## config.mk

```make
export PLATFORM = ihp-sg13g2
export DESIGN_NAME = serial_video_ctrl
export DESIGN_NICKNAME = d
export VERILOG_FILES = /design/src/rtl/video_ctrl_pkg.sv /design/src/rtl/uart_rx_8n1.sv /design/src/rtl/serial_video_ctrl.sv
export SDC_FILE = /design/constraint.sdc
export NUM_CORES = 1
export LEC_CHECK = 0
export ABC_AREA = 1
export BUFFER_PORTS_ARGS = -buffer_cell sg13g2_buf_2
export CAP_MARGIN = 20
export CORE_ASPECT_RATIO = 0.5
export CORE_UTILIZATION = 45
export DETAILED_ROUTE_END_ITERATION = 8
export PLACE_DENSITY = 0.74
export SYNTH_ARGS = -nofsm -noshare
export SYNTH_HDL_FRONTEND = slang
export SYNTH_HIERARCHICAL = 1
export SYNTH_SLANG_ARGS = --single-unit
export TNS_END_PERCENT = 50
```

## constraint.sdc

```tcl
create_clock -name clk -period 1.82 [get_ports clk]
set_input_delay 0.182 -clock clk [delete_from_list [all_inputs] [get_ports clk]]
set_output_delay 0.182 -clock clk [all_outputs]
set_load 0.03 [all_outputs]
```

## src/rtl/video_ctrl_pkg.sv

```systemverilog
`default_nettype none
// +----------------------------------------------------------------------+
// | Module   : video_ctrl_pkg                                            |
// | Purpose  : Shared command/response byte codes and state encodings    |
// |            for the serial video control block.                       |
// | Contents : CMD_START, CMD_STOP, CMD_COLOR, RSP_ACK, RSP_NAK,          |
// |            parse_state_t (command parser), rx_state_t (UART RX).     |
// | Revision : 1.0  initial release                                      |
// +----------------------------------------------------------------------+
package video_ctrl_pkg;

   localparam logic [7:0] CMD_START = 8'h53;  // 'S' : enable video
   localparam logic [7:0] CMD_STOP  = 8'h58;  // 'X' : disable video
   localparam logic [7:0] CMD_COLOR = 8'h43;  // 'C' : R, G, B bytes follow
   localparam logic [7:0] RSP_ACK   = 8'h06;
   localparam logic [7:0] RSP_NAK   = 8'h15;

   typedef enum logic [1:0] {
      ST_IDLE  = 2'd0,
      ST_GET_R = 2'd1,
      ST_GET_G = 2'd2,
      ST_GET_B = 2'd3
   } parse_state_t;

   typedef enum logic [2:0] {
      RX_IDLE      = 3'd0,
      RX_START     = 3'd1,
      RX_DATA      = 3'd2,
      RX_STOP      = 3'd3,
      RX_WAIT_HIGH = 3'd4
   } rx_state_t;

endpackage
`default_nettype wire

```

## src/rtl/uart_rx_8n1.sv

```systemverilog
`default_nettype none
// +----------------------------------------------------------------------+
// | Module   : uart_rx_8n1                                               |
// | Purpose  : 8N1 UART receiver with 2-FF input synchronizer, mid-bit   |
// |            sampling, false-start rejection and framing check.        |
// | Ports    : clk        in  clock                                      |
// |            reset_n    in  asynchronous active-low reset              |
// |            rx         in  serial input, idle high, asynchronous      |
// |            byte_valid out one-cycle strobe for a well-framed byte    |
// |            data       out received byte, valid with byte_valid       |
// | Revision : 1.0  initial release                                      |
// +----------------------------------------------------------------------+
module uart_rx_8n1
   import video_ctrl_pkg::*;
#(
   parameter int CLKS_PER_BIT = 217
) (
   input  logic       clk,
   input  logic       reset_n,
   input  logic       rx,
   output logic       byte_valid,
   output logic [7:0] data
);

   localparam int CW = (CLKS_PER_BIT > 1) ? $clog2(CLKS_PER_BIT) : 1;
   localparam logic [CW-1:0] LAST_TICK = CW'(CLKS_PER_BIT - 1);
   localparam logic [CW-1:0] HALF_TICK = CW'(CLKS_PER_BIT / 2 - 1);

   logic          rx_meta;
   logic          rx_sync;
   logic          rx_prev;
   rx_state_t     state;
   logic [CW-1:0] tick;
   logic [2:0]    bit_idx;
   logic [7:0]    shift;

   always_ff @(posedge clk or negedge reset_n) begin
      if (!reset_n) begin
         rx_meta <= 1'b1;
         rx_sync <= 1'b1;
         rx_prev <= 1'b1;
      end else begin
         rx_meta <= rx;
         rx_sync <= rx_meta;
         rx_prev <= rx_sync;
      end
   end

   always_ff @(posedge clk or negedge reset_n) begin
      if (!reset_n) begin
         state      <= RX_IDLE;
         tick       <= '0;
         bit_idx    <= '0;
         shift      <= '0;
         data       <= '0;
         byte_valid <= 1'b0;
      end else begin
         byte_valid <= 1'b0;
         case (state)
            RX_IDLE: begin
               if (rx_prev && !rx_sync) begin
                  state <= RX_START;
                  tick  <= '0;
               end
            end
            RX_START: begin
               // Half a bit in: a line back high means a glitch, not a start bit.
               if (tick == HALF_TICK) begin
                  tick <= '0;
                  if (rx_sync) begin
                     state <= RX_IDLE;
                  end else begin
                     state   <= RX_DATA;
                     bit_idx <= '0;
                  end
               end else begin
                  tick <= tick + 1'b1;
               end
            end
            RX_DATA: begin
               if (tick == LAST_TICK) begin
                  tick  <= '0;
                  shift <= {rx_sync, shift[7:1]};
                  if (bit_idx == 3'd7) begin
                     state <= RX_STOP;
                  end else begin
                     bit_idx <= bit_idx + 3'd1;
                  end
               end else begin
                  tick <= tick + 1'b1;
               end
            end
            RX_STOP: begin
               if (tick == LAST_TICK) begin
                  tick <= '0;
                  if (rx_sync) begin
                     byte_valid <= 1'b1;
                     data       <= shift;
                     state      <= RX_IDLE;
                  end else begin
                     // Framing error: drop the byte and re-arm only once the
                     // line has returned to idle.
                     state <= RX_WAIT_HIGH;
                  end
               end else begin
                  tick <= tick + 1'b1;
               end
            end
            RX_WAIT_HIGH: begin
               if (rx_sync) begin
                  state <= RX_IDLE;
               end
            end
            default: state <= RX_IDLE;
         endcase
      end
   end

endmodule
`default_nettype wire

```

## src/rtl/serial_video_ctrl.sv

```systemverilog
`default_nettype none
// +----------------------------------------------------------------------+
// | Module   : serial_video_ctrl                                         |
// | Purpose  : UART command interface for the HDMI output path: video    |
// |            enable, solid fill colour, ACK/NAK responses on TX.       |
// | Ports    : clk      in  pixel clock                                  |
// |            reset_n  in  asynchronous active-low reset                |
// |            rx       in  UART from host, idle high                    |
// |            tx       out UART to host, idle high                      |
// |            tx_busy  out response frame on the line                   |
// |            vid_en   out video enable (HDMI reset release)            |
// |            fill_r/g/b out 8 solid fill colour                        |
// |            led      out 8 last well-framed byte received             |
// | Revision : 1.0  initial release                                      |
// +----------------------------------------------------------------------+
module serial_video_ctrl
   import video_ctrl_pkg::*;
#(
   parameter int CLK_HZ       = 25_000_000,
   parameter int BAUD         = 115200,
   parameter int TIMEOUT_CLKS = 2_500_000
) (
   input  logic       clk,
   input  logic       reset_n,
   input  logic       rx,
   output logic       tx,
   output logic       tx_busy,
   output logic       vid_en,
   output logic [7:0] fill_r,
   output logic [7:0] fill_g,
   output logic [7:0] fill_b,
   output logic [7:0] led
);

   localparam int CLKS_PER_BIT = CLK_HZ / BAUD;
   localparam int BCW = (CLKS_PER_BIT > 1) ? $clog2(CLKS_PER_BIT) : 1;
   localparam int TCW = (TIMEOUT_CLKS > 1) ? $clog2(TIMEOUT_CLKS) : 1;
   localparam logic [BCW-1:0] BIT_LAST = BCW'(CLKS_PER_BIT - 1);
   localparam logic [TCW-1:0] TMO_LAST = TCW'(TIMEOUT_CLKS - 1);

   logic         byte_valid;
   logic [7:0]   rx_data;

   uart_rx_8n1 #(
      .CLKS_PER_BIT (CLKS_PER_BIT)
   ) u_rx (
      .clk        (clk),
      .reset_n    (reset_n),
      .rx         (rx),
      .byte_valid (byte_valid),
      .data       (rx_data)
   );

   // ---------------------------------------------------------------- parser
   parse_state_t   pstate;
   logic [TCW-1:0] tmo_cnt;
   logic [7:0]     shadow_r;
   logic [7:0]     shadow_g;
   logic           rsp_valid;
   logic [7:0]     rsp_data;

   always_ff @(posedge clk or negedge reset_n) begin
      if (!reset_n) begin
         pstate    <= ST_IDLE;
         tmo_cnt   <= '0;
         shadow_r  <= '0;
         shadow_g  <= '0;
         rsp_valid <= 1'b0;
         rsp_data  <= '0;
         vid_en    <= 1'b0;
         fill_r    <= '0;
         fill_g    <= '0;
         fill_b    <= '0;
         led       <= '0;
      end else begin
         rsp_valid <= 1'b0;
         if (byte_valid) begin
            led <= rx_data;
         end
         case (pstate)
            ST_IDLE: begin
               if (byte_valid) begin
                  case (rx_data)
                     CMD_START: begin
                        vid_en    <= 1'b1;
                        rsp_valid <= 1'b1;
                        rsp_data  <= RSP_ACK;
                     end
                     CMD_STOP: begin
                        vid_en    <= 1'b0;
                        rsp_valid <= 1'b1;
                        rsp_data  <= RSP_ACK;
                     end
                     CMD_COLOR: begin
                        pstate  <= ST_GET_R;
                        tmo_cnt <= '0;
                     end
                     default: begin
                        rsp_valid <= 1'b1;
                        rsp_data  <= RSP_NAK;
                     end
                  endcase
               end
            end
            ST_GET_R, ST_GET_G, ST_GET_B: begin
               if (byte_valid) begin
                  tmo_cnt <= '0;
                  if (pstate == ST_GET_R) begin
                     shadow_r <= rx_data;
                     pstate   <= ST_GET_G;
                  end else if (pstate == ST_GET_G) begin
                     shadow_g <= rx_data;
                     pstate   <= ST_GET_B;
                  end else begin
                     // All three channels change on the same edge so the
                     // pixel mux never shows a mixed colour.
                     fill_r    <= shadow_r;
                     fill_g    <= shadow_g;
                     fill_b    <= rx_data;
                     rsp_valid <= 1'b1;
                     rsp_data  <= RSP_ACK;
                     pstate    <= ST_IDLE;
                  end
               end else if (tmo_cnt == TMO_LAST) begin
                  // This cycle is the TIMEOUT_CLKS-th idle clock.
                  rsp_valid <= 1'b1;
                  rsp_data  <= RSP_NAK;
                  shadow_r  <= '0;
                  shadow_g  <= '0;
                  tmo_cnt   <= '0;
                  pstate    <= ST_IDLE;
               end else begin
                  tmo_cnt <= tmo_cnt + 1'b1;
               end
            end
            default: pstate <= ST_IDLE;
         endcase
      end
   end

   // ------------------------------------------------------------ TX shifter
   logic           pend_valid;
   logic [7:0]     pend_data;
   logic [BCW-1:0] tx_tick;
   logic [3:0]     tx_idx;
   logic [8:0]     tx_shift;

   logic           have_rsp;
   logic [7:0]     next_rsp;
   logic           bit_end;
   logic           frame_end;
   logic           launch;

   // A fresh response bypasses the pending register so an idle TX starts
   // on the very next cycle; a fresh one also supersedes anything pending.
   assign have_rsp  = rsp_valid | pend_valid;
   assign next_rsp  = rsp_valid ? rsp_data : pend_data;
   assign bit_end   = tx_busy && (tx_tick == BIT_LAST);
   assign frame_end = bit_end && (tx_idx == 4'd9);
   assign launch    = have_rsp && (!tx_busy || frame_end);

   always_ff @(posedge clk or negedge reset_n) begin
      if (!reset_n) begin
         tx         <= 1'b1;
         tx_busy    <= 1'b0;
         pend_valid <= 1'b0;
         pend_data  <= '0;
         tx_tick    <= '0;
         tx_idx     <= '0;
         tx_shift   <= '1;
      end else begin
         if (launch) begin
            tx         <= 1'b0;
            tx_busy    <= 1'b1;
            tx_shift   <= {1'b1, next_rsp};
            tx_tick    <= '0;
            tx_idx     <= '0;
            pend_valid <= 1'b0;
         end else begin
            if (rsp_valid) begin
               pend_valid <= 1'b1;
               pend_data  <= rsp_data;
            end
            if (frame_end) begin
               tx      <= 1'b1;
               tx_busy <= 1'b0;
               tx_tick <= '0;
            end else if (bit_end) begin
               tx       <= tx_shift[0];
               tx_shift <= {1'b1, tx_shift[8:1]};
               tx_idx   <= tx_idx + 4'd1;
               tx_tick  <= '0;
            end else if (tx_busy) begin
               tx_tick <= tx_tick + 1'b1;
            end
         end
      end
   end

endmodule
`default_nettype wire

```

==> results of run 1 <==
## registers in the layout, indices dropped and copies added, names as in the netlist, 2 cells and up
| register | count |
|---|---|
| u_rx/tick | 8 |
| fill_g | 8 |
| led | 8 |
| fill_r | 8 |
| tx_tick | 8 |
| rsp_data | 3 |
| u_rx/bit_idx | 3 |
| pend_data | 8 |
| tx_shift | 8 |
| shadow_g | 8 |
| u_rx/shift | 8 |
| pstate | 2 |
| fill_b | 8 |
| tx_idx | 4 |
| tmo_cnt | 22 |
| u_rx/state | 3 |
| u_rx/data | 8 |
| shadow_r | 8 |
## worst max-delay path by stage
stage	from	to	slack, ns
floorplan	tx_busy$_DFFE_PN0P_	tx_shift[6]$_DFFE_PN1P_	0.43
global placement	tmo_cnt[14]$_DFFE_PN0P_	shadow_g[2]$_DFFE_PN0P_	0.23
detailed placement	tx_tick[1]$_DFFE_PN0P_	tx_idx[0]$_DFFE_PN0P_	0.15
CTS	tx_tick[1]$_DFFE_PN0P_	tx_idx[0]$_DFFE_PN0P_	0.12
global route	tx_tick[1]$_DFFE_PN0P_	tx_idx[0]$_DFFE_PN0P_	0.0003
finish	tx_tick[1]$_DFFE_PN0P_	tx_idx[0]$_DFFE_PN0P_	0.21
## metrics by stage
step                utilization [%]  setup slack (ns)
floorplan                         -             0.426
global placement               49.1             0.233
detailed placement             49.1             0.148
CTS                            55.4             0.121
global route                   55.5          0.000264
finish                         55.5             0.208
## layout by cell type, fill, tap and decap left out, types with 2 or more instances in the layout
cell,count
dfrbpq_1,142
nand2_1,129
inv_1,96
o21ai_1,81
nor2_1,65
buf_1,48
buf_2,38
buf_8,33
a21oi_1,31
nand3_1,29
mux2_1,18
nor3_1,17
nand2_2,16
buf_16,16
nor2_2,11
nand4_1,10
nand2b_1,10
nor3_2,7
xnor2_1,7
nor2b_1,6
inv_4,6
nor4_1,4
nand3b_1,3
inv_2,3
a221oi_1,2
a21o_1,2
a21oi_2,2
## final cells by class
cell class                      count  area, um2  share of cell area [%]
Sequential cell                   142       6960                    49.9
Inverter                           91        533                    3.83
Clock inverter                     14       76.2                   0.547
Multi-Input combinational cell    454       4150                    29.8
Clock buffer                       49       1500                    10.8
Timing Repair Buffer               87        709                    5.09
## worst max-delay path, cell delays in order, from the launching register on
cell and delay [ns]:
dfrbpq_1 0.20, nor2_1 0.07, nand3_1 0.09, nor3_2 0.13, nand2_1 0.10, nand2_1 0.12, nand2_2 0.12, inv_4 0.07
nor2_2 0.08, a21oi_2 0.15, buf_1 0.18, nor2_1 0.06, nor3_1 0.10
## what timing repair did
action	in CTS	in global routing
endpoints found under the hold margin	1	0
gates resized for setup	0	2
setup endpoints to repair	0	10
hold buffers	1	0
## cells by family (layout without fill, tap and decap cells)
kind of cell              after synthesis  count (layout)  synth area share, %
and+or+nand+nor                       310             310                 22.0
DFF                                   142             142                 58.8
AOI/OAI and AO/OA                     119             119                 9.39
buffers and inverters                 110             241                 6.20
muxes                                  18              18                 2.76
xor gates and xnor gates                7               7                0.859
## report_power, final
group	internal [mW]	switching, mW
Sequential	4.31	0.0517
Combinational	0.121	0.267
Clock	2.62	1.12
## metal layers
metal / vias to the layer above / global-route usage (%) / wire [um]
Metal1: 2670 / - / -
Metal5: - / 0 / 0
Metal3: 77 / 10.3 / 8030
Metal4: 0 / 0.169 / 490
Metal2: 2260 / 16.4 / 10300
==> flow_metrics.env, run 1 <==
export IMPL_synthesis_nets=709
export IMPL_grt_pass1_vias=5220
export IMPL_synth_area_leader_cell="dfrbpq_1"
export IMPL_p_leak_nw=789
export IMPL_drc=0
export IMPL_ys_flop_type="dfrbpq_1"
export IMPL_synth_cell_types=30
export IMPL_diodes=0
export IMPL_slew_violations=0
export IMPL_cp_data_required_time_ns=2.05
export IMPL_portBuffers=37
export IMPL_whs_ns=0.191
export IMPL_fill_cells=1317
export IMPL_gr_total_overflow=0
export IMPL_netlist_top_cells_count="dfrbpq_1 (142), nand2_1 (130), inv_1 (82)"
export IMPL_num_rows=29
export IMPL_finalCriticalPeriod_ns=1.61
export IMPL_postSynthCellCount=706
export IMPL_dpl_instance_area_um2=12300
export IMPL_start_util_pct=47.1
export IMPL_worstPathArrival_ns=1.84
export IMPL_cts_max_path_buffers=3
export IMPL_avgSynthCellArea_um2=16.8
export IMPL_first_pass_iters=5
export IMPL_io_pins=38
export IMPL_finalNetCount=828
export IMPL_syn2layout_area_growth_pct=17.8
export IMPL_post_drt_wl_per_cell_um=22.5
export IMPL_die_h_um=150
export IMPL_tap_cells=0
export IMPL_post_route_period_util_pct=88.6
export IMPL_grt_pass1_wl_um=31200
export IMPL_cp_max_fo=8
export IMPL_antenna_found_initial=0
export IMPL_vias=5007
export IMPL_cts_setup_buffers=0
export IMPL_worst_clock_skew_ns=0.0178
export IMPL_die_w_um=264
export IMPL_r2r_start="tx_tick[1]$_DFFE_PN0P_"
export IMPL_grt_max_degree=17
export IMPL_wl_um=18800
export IMPL_hp_class="input pin to asynchronous set/reset pin"
export IMPL_yosys_cell_count_top_type="dfrbpq_1"
export IMPL_cts_root_buf="buf_8"
export IMPL_dpl_cell_count=773
export IMPL_rr_worst_depth=12
export IMPL_tightest_slew_ns=0.367
export IMPL_failed_checks="max-fanout violations"
export IMPL_dieArea_um2=39500
export IMPL_hold_violations=0
export IMPL_cts_htree_levels=5
export IMPL_grt_use_total_pct=6.53
export IMPL_cap_violations=0
export IMPL_max_freq_mhz=620
export IMPL_synth_top_area_share_pct=58.8
export IMPL_finalPower_mw=8.49
export IMPL_setup_viol_count_final=0
export IMPL_gp_congestion=0.436
export IMPL_syn_cell_area_um2=11800
export IMPL_numCtsBuffers=49
export IMPL_yosys_warnings=4
export IMPL_layout_drive_gt1_share_pct=15.9
export IMPL_coreArea_um2=25100
export IMPL_via_per_inst=5.98
export IMPL_tritoncts="built"
export IMPL_synth_seq_cells=142
export IMPL_design_area_um2=13900
export IMPL_synthTopCellsByArea="dfrbpq_1 (59%), nand2_1 (8.0%), o21ai_1 (6.2%), nor2_1 (4.0%), inv_1 (3.8%)"
export IMPL_critPathKind="flop to flop"
export IMPL_clk_pin_slew_worst_paths_ns=0.03
export IMPL_status="complete, but fails checks"
export IMPL_ff2ff_setup_slack_ns=0.21
export IMPL_slew_headroom_pct=85.4
export IMPL_cp_end_kind="flop"
export IMPL_rsz0062_at_grt="false"
export IMPL_ant_nets=0
export IMPL_power_density_nw_per_um2=610
export IMPL_final_setup_tns_ns=0
export IMPL_critPathLaunchType="flop"
export IMPL_drv_fanout=1
export IMPL_stdcell_count=837
export IMPL_drt_iter0_drc=311
export IMPL_clkLatencyLatePin_ns=0.37
export IMPL_seq_area_frac_synth_pct=58.8
export IMPL_ir_drop_mv=4.96
export IMPL_dp_hpwl_um=13600
export IMPL_timing_rr_end="tx_idx[0]$_DFFE_PN0P_"
export IMPL_cts_num_sinks=142
Power figures use the tool's default switching activity.
==> run 2, diff against run 1 <==
Settings changed: GPL_TIMING_DRIVEN set to 0, SETUP_SLACK_MARGIN set to 0.4.
==> run 2 against run 1 <==
Effect of this change: the flow still finishes with violations (max-fanout violations); combinational power up 2%; worst setup slack worse by 0.081 ns; critical path depth rose by 5; die area unchanged.
==> flow_metrics.env, run 2 (same netlist as run 1, synthesis figures left out) <==
export IMPL_failed_checks="max-fanout violations"
export IMPL_cp_max_fo=2
export IMPL_tightest_slew_ns=0.293
export IMPL_timing_rr_end="tx_idx[1]$_DFFE_PN0P_"
export IMPL_fill_cells=1157
export IMPL_start_util_pct=47.1
export IMPL_ff2ff_setup_slack_ns=0.13
export IMPL_finalNetCount=903
export IMPL_portBuffers=37
export IMPL_layout_setup_ws_ns=0.127
export IMPL_drt_iter0_drc=468
export IMPL_post_route_period_util_pct=93.0
export IMPL_dpl_worst_slack_ns=-0.266
export IMPL_cts_max_path_buffers=3
export IMPL_drv_fanout=1
export IMPL_dp_hpwl_um=14900
export IMPL_crit_family="buffers and inverters"
export IMPL_design_area_um2=15100
export IMPL_post_drt_wl_per_cell_um=26.6
export IMPL_final_setup_tns_ns=0
export IMPL_layout_drive_gt1_share_pct=23.8
export IMPL_via_per_inst=6.16
export IMPL_netSwitchingPower_mw=1.50
export IMPL_finalPower_mw=8.56
export IMPL_power_frac_comb_pct=4.6
export IMPL_status="complete, but fails checks"
export IMPL_vias=5619
export IMPL_cap_violations=0
export IMPL_cts_num_sinks=142
export IMPL_hp_class="input pin to asynchronous set/reset pin"
export IMPL_cp_data_required_time_ns=2.08
export IMPL_endpoint="tx_idx[1]$_DFFE_PN0P_"
export IMPL_ant_nets=0
export IMPL_cp_num_buf_inv=10
export IMPL_grt_pass1_vias=5495
export IMPL_power_density_nw_per_um2=565
export IMPL_drc=0
export IMPL_rsz0062_at_grt="true"
export IMPL_switching_share_pct=17.6
export IMPL_wl_um=24300
export IMPL_max_freq_mhz=591
export IMPL_tap_cells=0
export IMPL_worstPathArrival_ns=1.95
export IMPL_critPathLaunchType="flop"
export IMPL_grt_pass1_wl_um=36400
export IMPL_slew_headroom_pct=88.3
export IMPL_clkLatencyLatePin_ns=0.38
export IMPL_rr_worst_depth=17
export IMPL_setup_viol_count_final=0
export IMPL_antenna_found_initial=0
export IMPL_cts_root_buf="buf_8"
export IMPL_clkPwrFrac_pct=44.4
export IMPL_slew_violations=0
export IMPL_mostFrequentLayoutCell="dfrbpq_1"
export IMPL_critPathKind="flop to flop"
export IMPL_regMostFlops="tmo_cnt"
export IMPL_first_pass_iters=5
export IMPL_numCtsBuffers=49
export IMPL_final_core_util_pct=60.4
export IMPL_coreArea_um2=25100
export IMPL_dieArea_um2=39500
export IMPL_cp_common_cell="buf_1"
export IMPL_whs_ns=0.188
export IMPL_slowest_stage="dfrbpq_1"
export IMPL_diodes=0
export IMPL_num_rows=29
export IMPL_crit_cells=17
export IMPL_critPathMaxStageDelay_ns=0.20
export IMPL_crit_path_cell_trace="inv_2, nand3_1, nor3_2, buf_1, buf_1, buf_1, buf_2, buf_1, buf_2, nor2_2, a21oi_2, buf_1, buf_2, inv_4, nor2_2, xnor2_1, nor2_1"
export IMPL_ir_drop_mv=6.16
export IMPL_grt_use_total_pct=7.84
export IMPL_io_pins=38
export IMPL_worst_clock_skew_ns=0.0193
export IMPL_p_leak_nw=754
export IMPL_p_int_mw=7.06
export IMPL_cts_htree_levels=5
export IMPL_clk_pin_slew_worst_paths_ns=0.03
export IMPL_dpl_instance_area_um2=12500
export IMPL_gp_congestion=0.436
export IMPL_r2r_start="tx_tick[5]$_DFFE_PN0P_"
export IMPL_cp_startpoint="tx_tick[5]$_DFFE_PN0P_"
export IMPL_finalCriticalPeriod_ns=1.69
export IMPL_dpl_cell_count=786
export IMPL_final_cell_mix="dfrbpq_1 (134), nand2_1 (121), buf_1 (89)"
export IMPL_sequentialPowerShare_pct=51.0
export IMPL_largest_register_ffs=22
export IMPL_grt_max_degree=17
export IMPL_tritoncts="built"
export IMPL_syn2layout_area_growth_pct=28.1
export IMPL_die_h_um=150
export IMPL_cp_end_kind="flop"
export IMPL_gr_total_overflow=0
export IMPL_hold_violations=0
export IMPL_stdcell_count=912
export IMPL_die_w_um=264
-- run 2: cell count changes in the layout (fill, tap and decap cells not counted), sizes merged --
cell,before,now
buf,135,210
-- run 2: worst min path at each step --
stage,slack [ns],to,from,depth (start not counted)
2_1_floorplan,0.18,u_rx/rx_sync$_DFF_PN1_,u_rx/rx_meta$_DFF_PN1_,0
3_3_place_gp,0.18,u_rx/rx_sync$_DFF_PN1_,u_rx/rx_meta$_DFF_PN1_,0
6_report,0.19,tx_tick[6]$_DFFE_PN0P_,reset_n,2
5_1_grt,0.18,tx_tick[6]$_DFFE_PN0P_,reset_n,2
3_5_place_dp,0.19,u_rx/rx_sync$_DFF_PN1_,u_rx/rx_meta$_DFF_PN1_,0
4_1_cts,0.19,tx_tick[7]$_DFFE_PN0P_,reset_n,2
-- run 2: power by group through the flow --
stage | logic [mW] | clock network, mW | registers [mW]
3_5_place_dp | 0.391 | 0 | 4.40
5_1_grt | 0.451 | 3.99 | 4.37
3_3_place_gp | 0.355 | 0 | 4.41
2_1_floorplan | 0.267 | 0 | 4.39
6_report | 0.395 | 3.80 | 4.37
4_1_cts | 0.395 | 3.80 | 4.36
-- run 2: layout make-up --
type	instances	area, um2	share of cell area (%)
flip-flops and latches	142	6970	46.0
multi-input cells	454	4310	28.4
clock buffers	49	1500	9.93
repair buffers	143	1470	9.70
inverters	91	552	3.64
plain buffers	19	269	1.77
clock inverters	14	76.2	0.503
-- run 2: repair_timing --
item / 4_1_cts / 5_1_grt
setup buffers: 46 / 16
hold endpoints to repair: 1 / 0
endpoints found under the setup margin: 68 / 82
pin swaps: 17 / 27
resized for setup: 58 / 50
hold buffers: 1 / 0
-- run 2: worst register-to-register path: cells and delay by family, from the launching register on --
kind / cells / stage delay, ns
AND/OR/NAND/NOR: 5 / 0.42
XOR/XNOR: 1 / 0.11
flip-flops: 1 / 0.20
buffers and inverters: 10 / 0.76
AO/OA/AOI/OAI: 1 / 0.11
-- run 2: per-layer routing --
layer	global-route usage, %	wire length (um)	vias to the layer above
Metal5	0	45	-
Metal1	-	-	2811
Metal3	11.0	9120	187
Metal2	21.4	13800	2616
Metal4	0.191	1310	5
==> run 3, diff against run 2 <==
Settings changed: CELL_PAD_IN_SITES_DETAIL_PLACEMENT set to 0, CELL_PAD_IN_SITES_GLOBAL_PLACEMENT set to 1, MAX_ROUTING_LAYER set to Metal4, PLACE_DENSITY 0.74 to 0.86.
==> run 3 against run 2 <==
Effect of this change: the run still ends with max-fanout violations unresolved; clock skew decreased by 0.0037 ns; routed wire length decreased by 7.5%; core utilization increased by 0.33 points; final cell count increased by 0.88%; sequential power about the same; via count decreased by 1.6%; worst setup slack improved by 0.15 ns; hold slack improved by 0.0035 ns; sequential cell count unchanged; die area unchanged; largest cell class unchanged; highest routed layer is now Metal4.
==> flow_metrics.env, run 3 (same netlist as run 1, synthesis figures left out) <==
export IMPL_start_util_pct=47.1
export IMPL_tightest_slew_ns=0.266
export IMPL_p_leak_nw=739
export IMPL_hold_violations=0
export IMPL_rr_worst_depth=16
export IMPL_finalPower_mw=8.54
export IMPL_tap_cells=0
export IMPL_wl_um=22500
export IMPL_stdcell_count=920
export IMPL_drv_fanout=1
export IMPL_cts_num_sinks=142
export IMPL_grt_pass1_vias=5481
export IMPL_gr_total_overflow=0
export IMPL_failed_checks="max-fanout violations"
export IMPL_post_route_period_util_pct=84.9
export IMPL_layout_drive_gt1_share_pct=23.6
export IMPL_regMostFlops="tmo_cnt"
export IMPL_critPathLaunchType="flop"
export IMPL_power_density_nw_per_um2=561
export IMPL_clk_pin_slew_worst_paths_ns=0.03
export IMPL_mostFrequentLayoutCell="dfrbpq_1"
export IMPL_post_drt_wl_per_cell_um=24.4
export IMPL_clkLatencyLatePin_ns=0.37
export IMPL_portBuffers=37
export IMPL_num_rows=29
export IMPL_tritoncts="built"
export IMPL_cts_htree_levels=5
export IMPL_ir_drop_mv=14.3
export IMPL_netSwitchingPower_mw=1.48
export IMPL_p_int_mw=7.06
export IMPL_cp_end_kind="flop"
export IMPL_whs_ns=0.192
export IMPL_numCtsBuffers=49
export IMPL_final_setup_tns_ns=0
export IMPL_via_per_inst=6.01
export IMPL_cts_root_buf="buf_8"
export IMPL_design_area_um2=15200
export IMPL_dpl_instance_area_um2=12500
export IMPL_diodes=0
export IMPL_die_w_um=264
export IMPL_dpl_cell_count=786
export IMPL_coreArea_um2=25100
export IMPL_first_pass_iters=4
export IMPL_hold_depth=0
export IMPL_worst_clock_skew_ns=0.0156
export IMPL_hp_class="flop to flop"
export IMPL_clkPwrFrac_pct=44.4
export IMPL_slew_violations=0
export IMPL_drt_iter0_drc=350
export IMPL_drc=0
export IMPL_dieArea_um2=39500
export IMPL_sequentialPowerShare_pct=51.1
export IMPL_largest_register_ffs=22
export IMPL_cap_violations=0
export IMPL_ant_nets=0
export IMPL_final_core_util_pct=60.7
export IMPL_switching_share_pct=17.4
export IMPL_critPathKind="flop to flop"
export IMPL_final_cell_mix="dfrbpq_1 (134), nand2_1 (117), buf_1 (96)"
export IMPL_cp_max_fo=8
export IMPL_die_h_um=150
export IMPL_rsz0062_at_grt="true"
export IMPL_grt_pass1_wl_um=34700
export IMPL_max_freq_mhz=647
export IMPL_syn2layout_area_growth_pct=28.8
export IMPL_antenna_found_initial=0
export IMPL_dpl_worst_slack_ns=-0.291
export IMPL_gp_congestion=0.533
export IMPL_slew_headroom_pct=89.4
export IMPL_finalNetCount=911
export IMPL_grt_max_degree=17
export IMPL_status="complete, but fails checks"
export IMPL_grt_use_total_pct=10.3
export IMPL_setup_viol_count_final=0
export IMPL_finalCriticalPeriod_ns=1.54
export IMPL_cts_max_path_buffers=3
export IMPL_io_pins=38
export IMPL_worstPathArrival_ns=1.80
export IMPL_vias=5527
export IMPL_layout_setup_ws_ns=0.275
export IMPL_cp_data_required_time_ns=2.07
export IMPL_dp_hpwl_um=14400
export IMPL_power_frac_comb_pct=4.6
[run 3: final cells by class]
cell class                 instances  area, um2
clock inverter                    14       76.2
timing repair buffer             151       1530
sequential                       142       6970
fill                            1220       9870
clock buffer                      49       1500
buffer                            19        278
multi-input combinational        454       4320
inverter                          91        552
[run 3: worst max-delay path, stage by stage, from the launching register on]
cell,delay (ns)
dfrbpq_1,0.23
nand2_1,0.11
nor3_2,0.16
nand2_2,0.09
nand2_2,0.06
nand2_2,0.06
buf_8,0.09
buf_16,0.07
inv_8,0.02
nor2_2,0.03
a21oi_2,0.10
buf_8,0.11
buf_16,0.07
buf_16,0.07
buf_16,0.07
nor2_2,0.03
a21oi_2,0.06
[run 3: metal layers]
metal	vias up	routed length (um)	global-route usage [%]
Metal5	-	0	-
Metal4	0	795	0
Metal3	133	9040	10.9
Metal2	2552	12600	20.0
Metal1	2842	-	-
[run 3: power by group through the flow]
stage | Combinational (mW) | Clock, mW | Sequential, mW
after floorplan | 0.267 | 0 | 4.39
after detailed placement | 0.391 | 0 | 4.40
after global routing | 0.451 | 3.98 | 4.37
final | 0.392 | 3.79 | 4.36
after CTS | 0.395 | 3.81 | 4.36
after global placement | 0.362 | 0 | 4.41
[run 3: repair_timing]
item,4_1_cts,5_1_grt
pin swaps,14,27
hold endpoints to repair,1,0
endpoints found under the setup margin,72,78
resized for setup,54,51
setup buffers,39,31
hold buffers,1,0
[run 3: path summary, 6_finish.rpt]
check | startpoint | end | slack [ns]
setup / recovery | tx_busy$_DFFE_PN0P_ | tx_shift[6]$_DFFE_PN1P_ | 0.28
setup reg to reg | tx_busy$_DFFE_PN0P_ | tx_shift[6]$_DFFE_PN1P_ | 0.28
min in group asynchronous | reset_n | pend_data[4]$_DFFE_PN0N_ | 0.35
hold / removal | u_rx/rx_meta$_DFF_PN1_ | u_rx/rx_sync$_DFF_PN1_ | 0.19
max in group asynchronous | reset_n | led[4]$_DFFE_PN0P_ | 1.06
hold reg to reg | u_rx/rx_meta$_DFF_PN1_ | u_rx/rx_sync$_DFF_PN1_ | 0.19
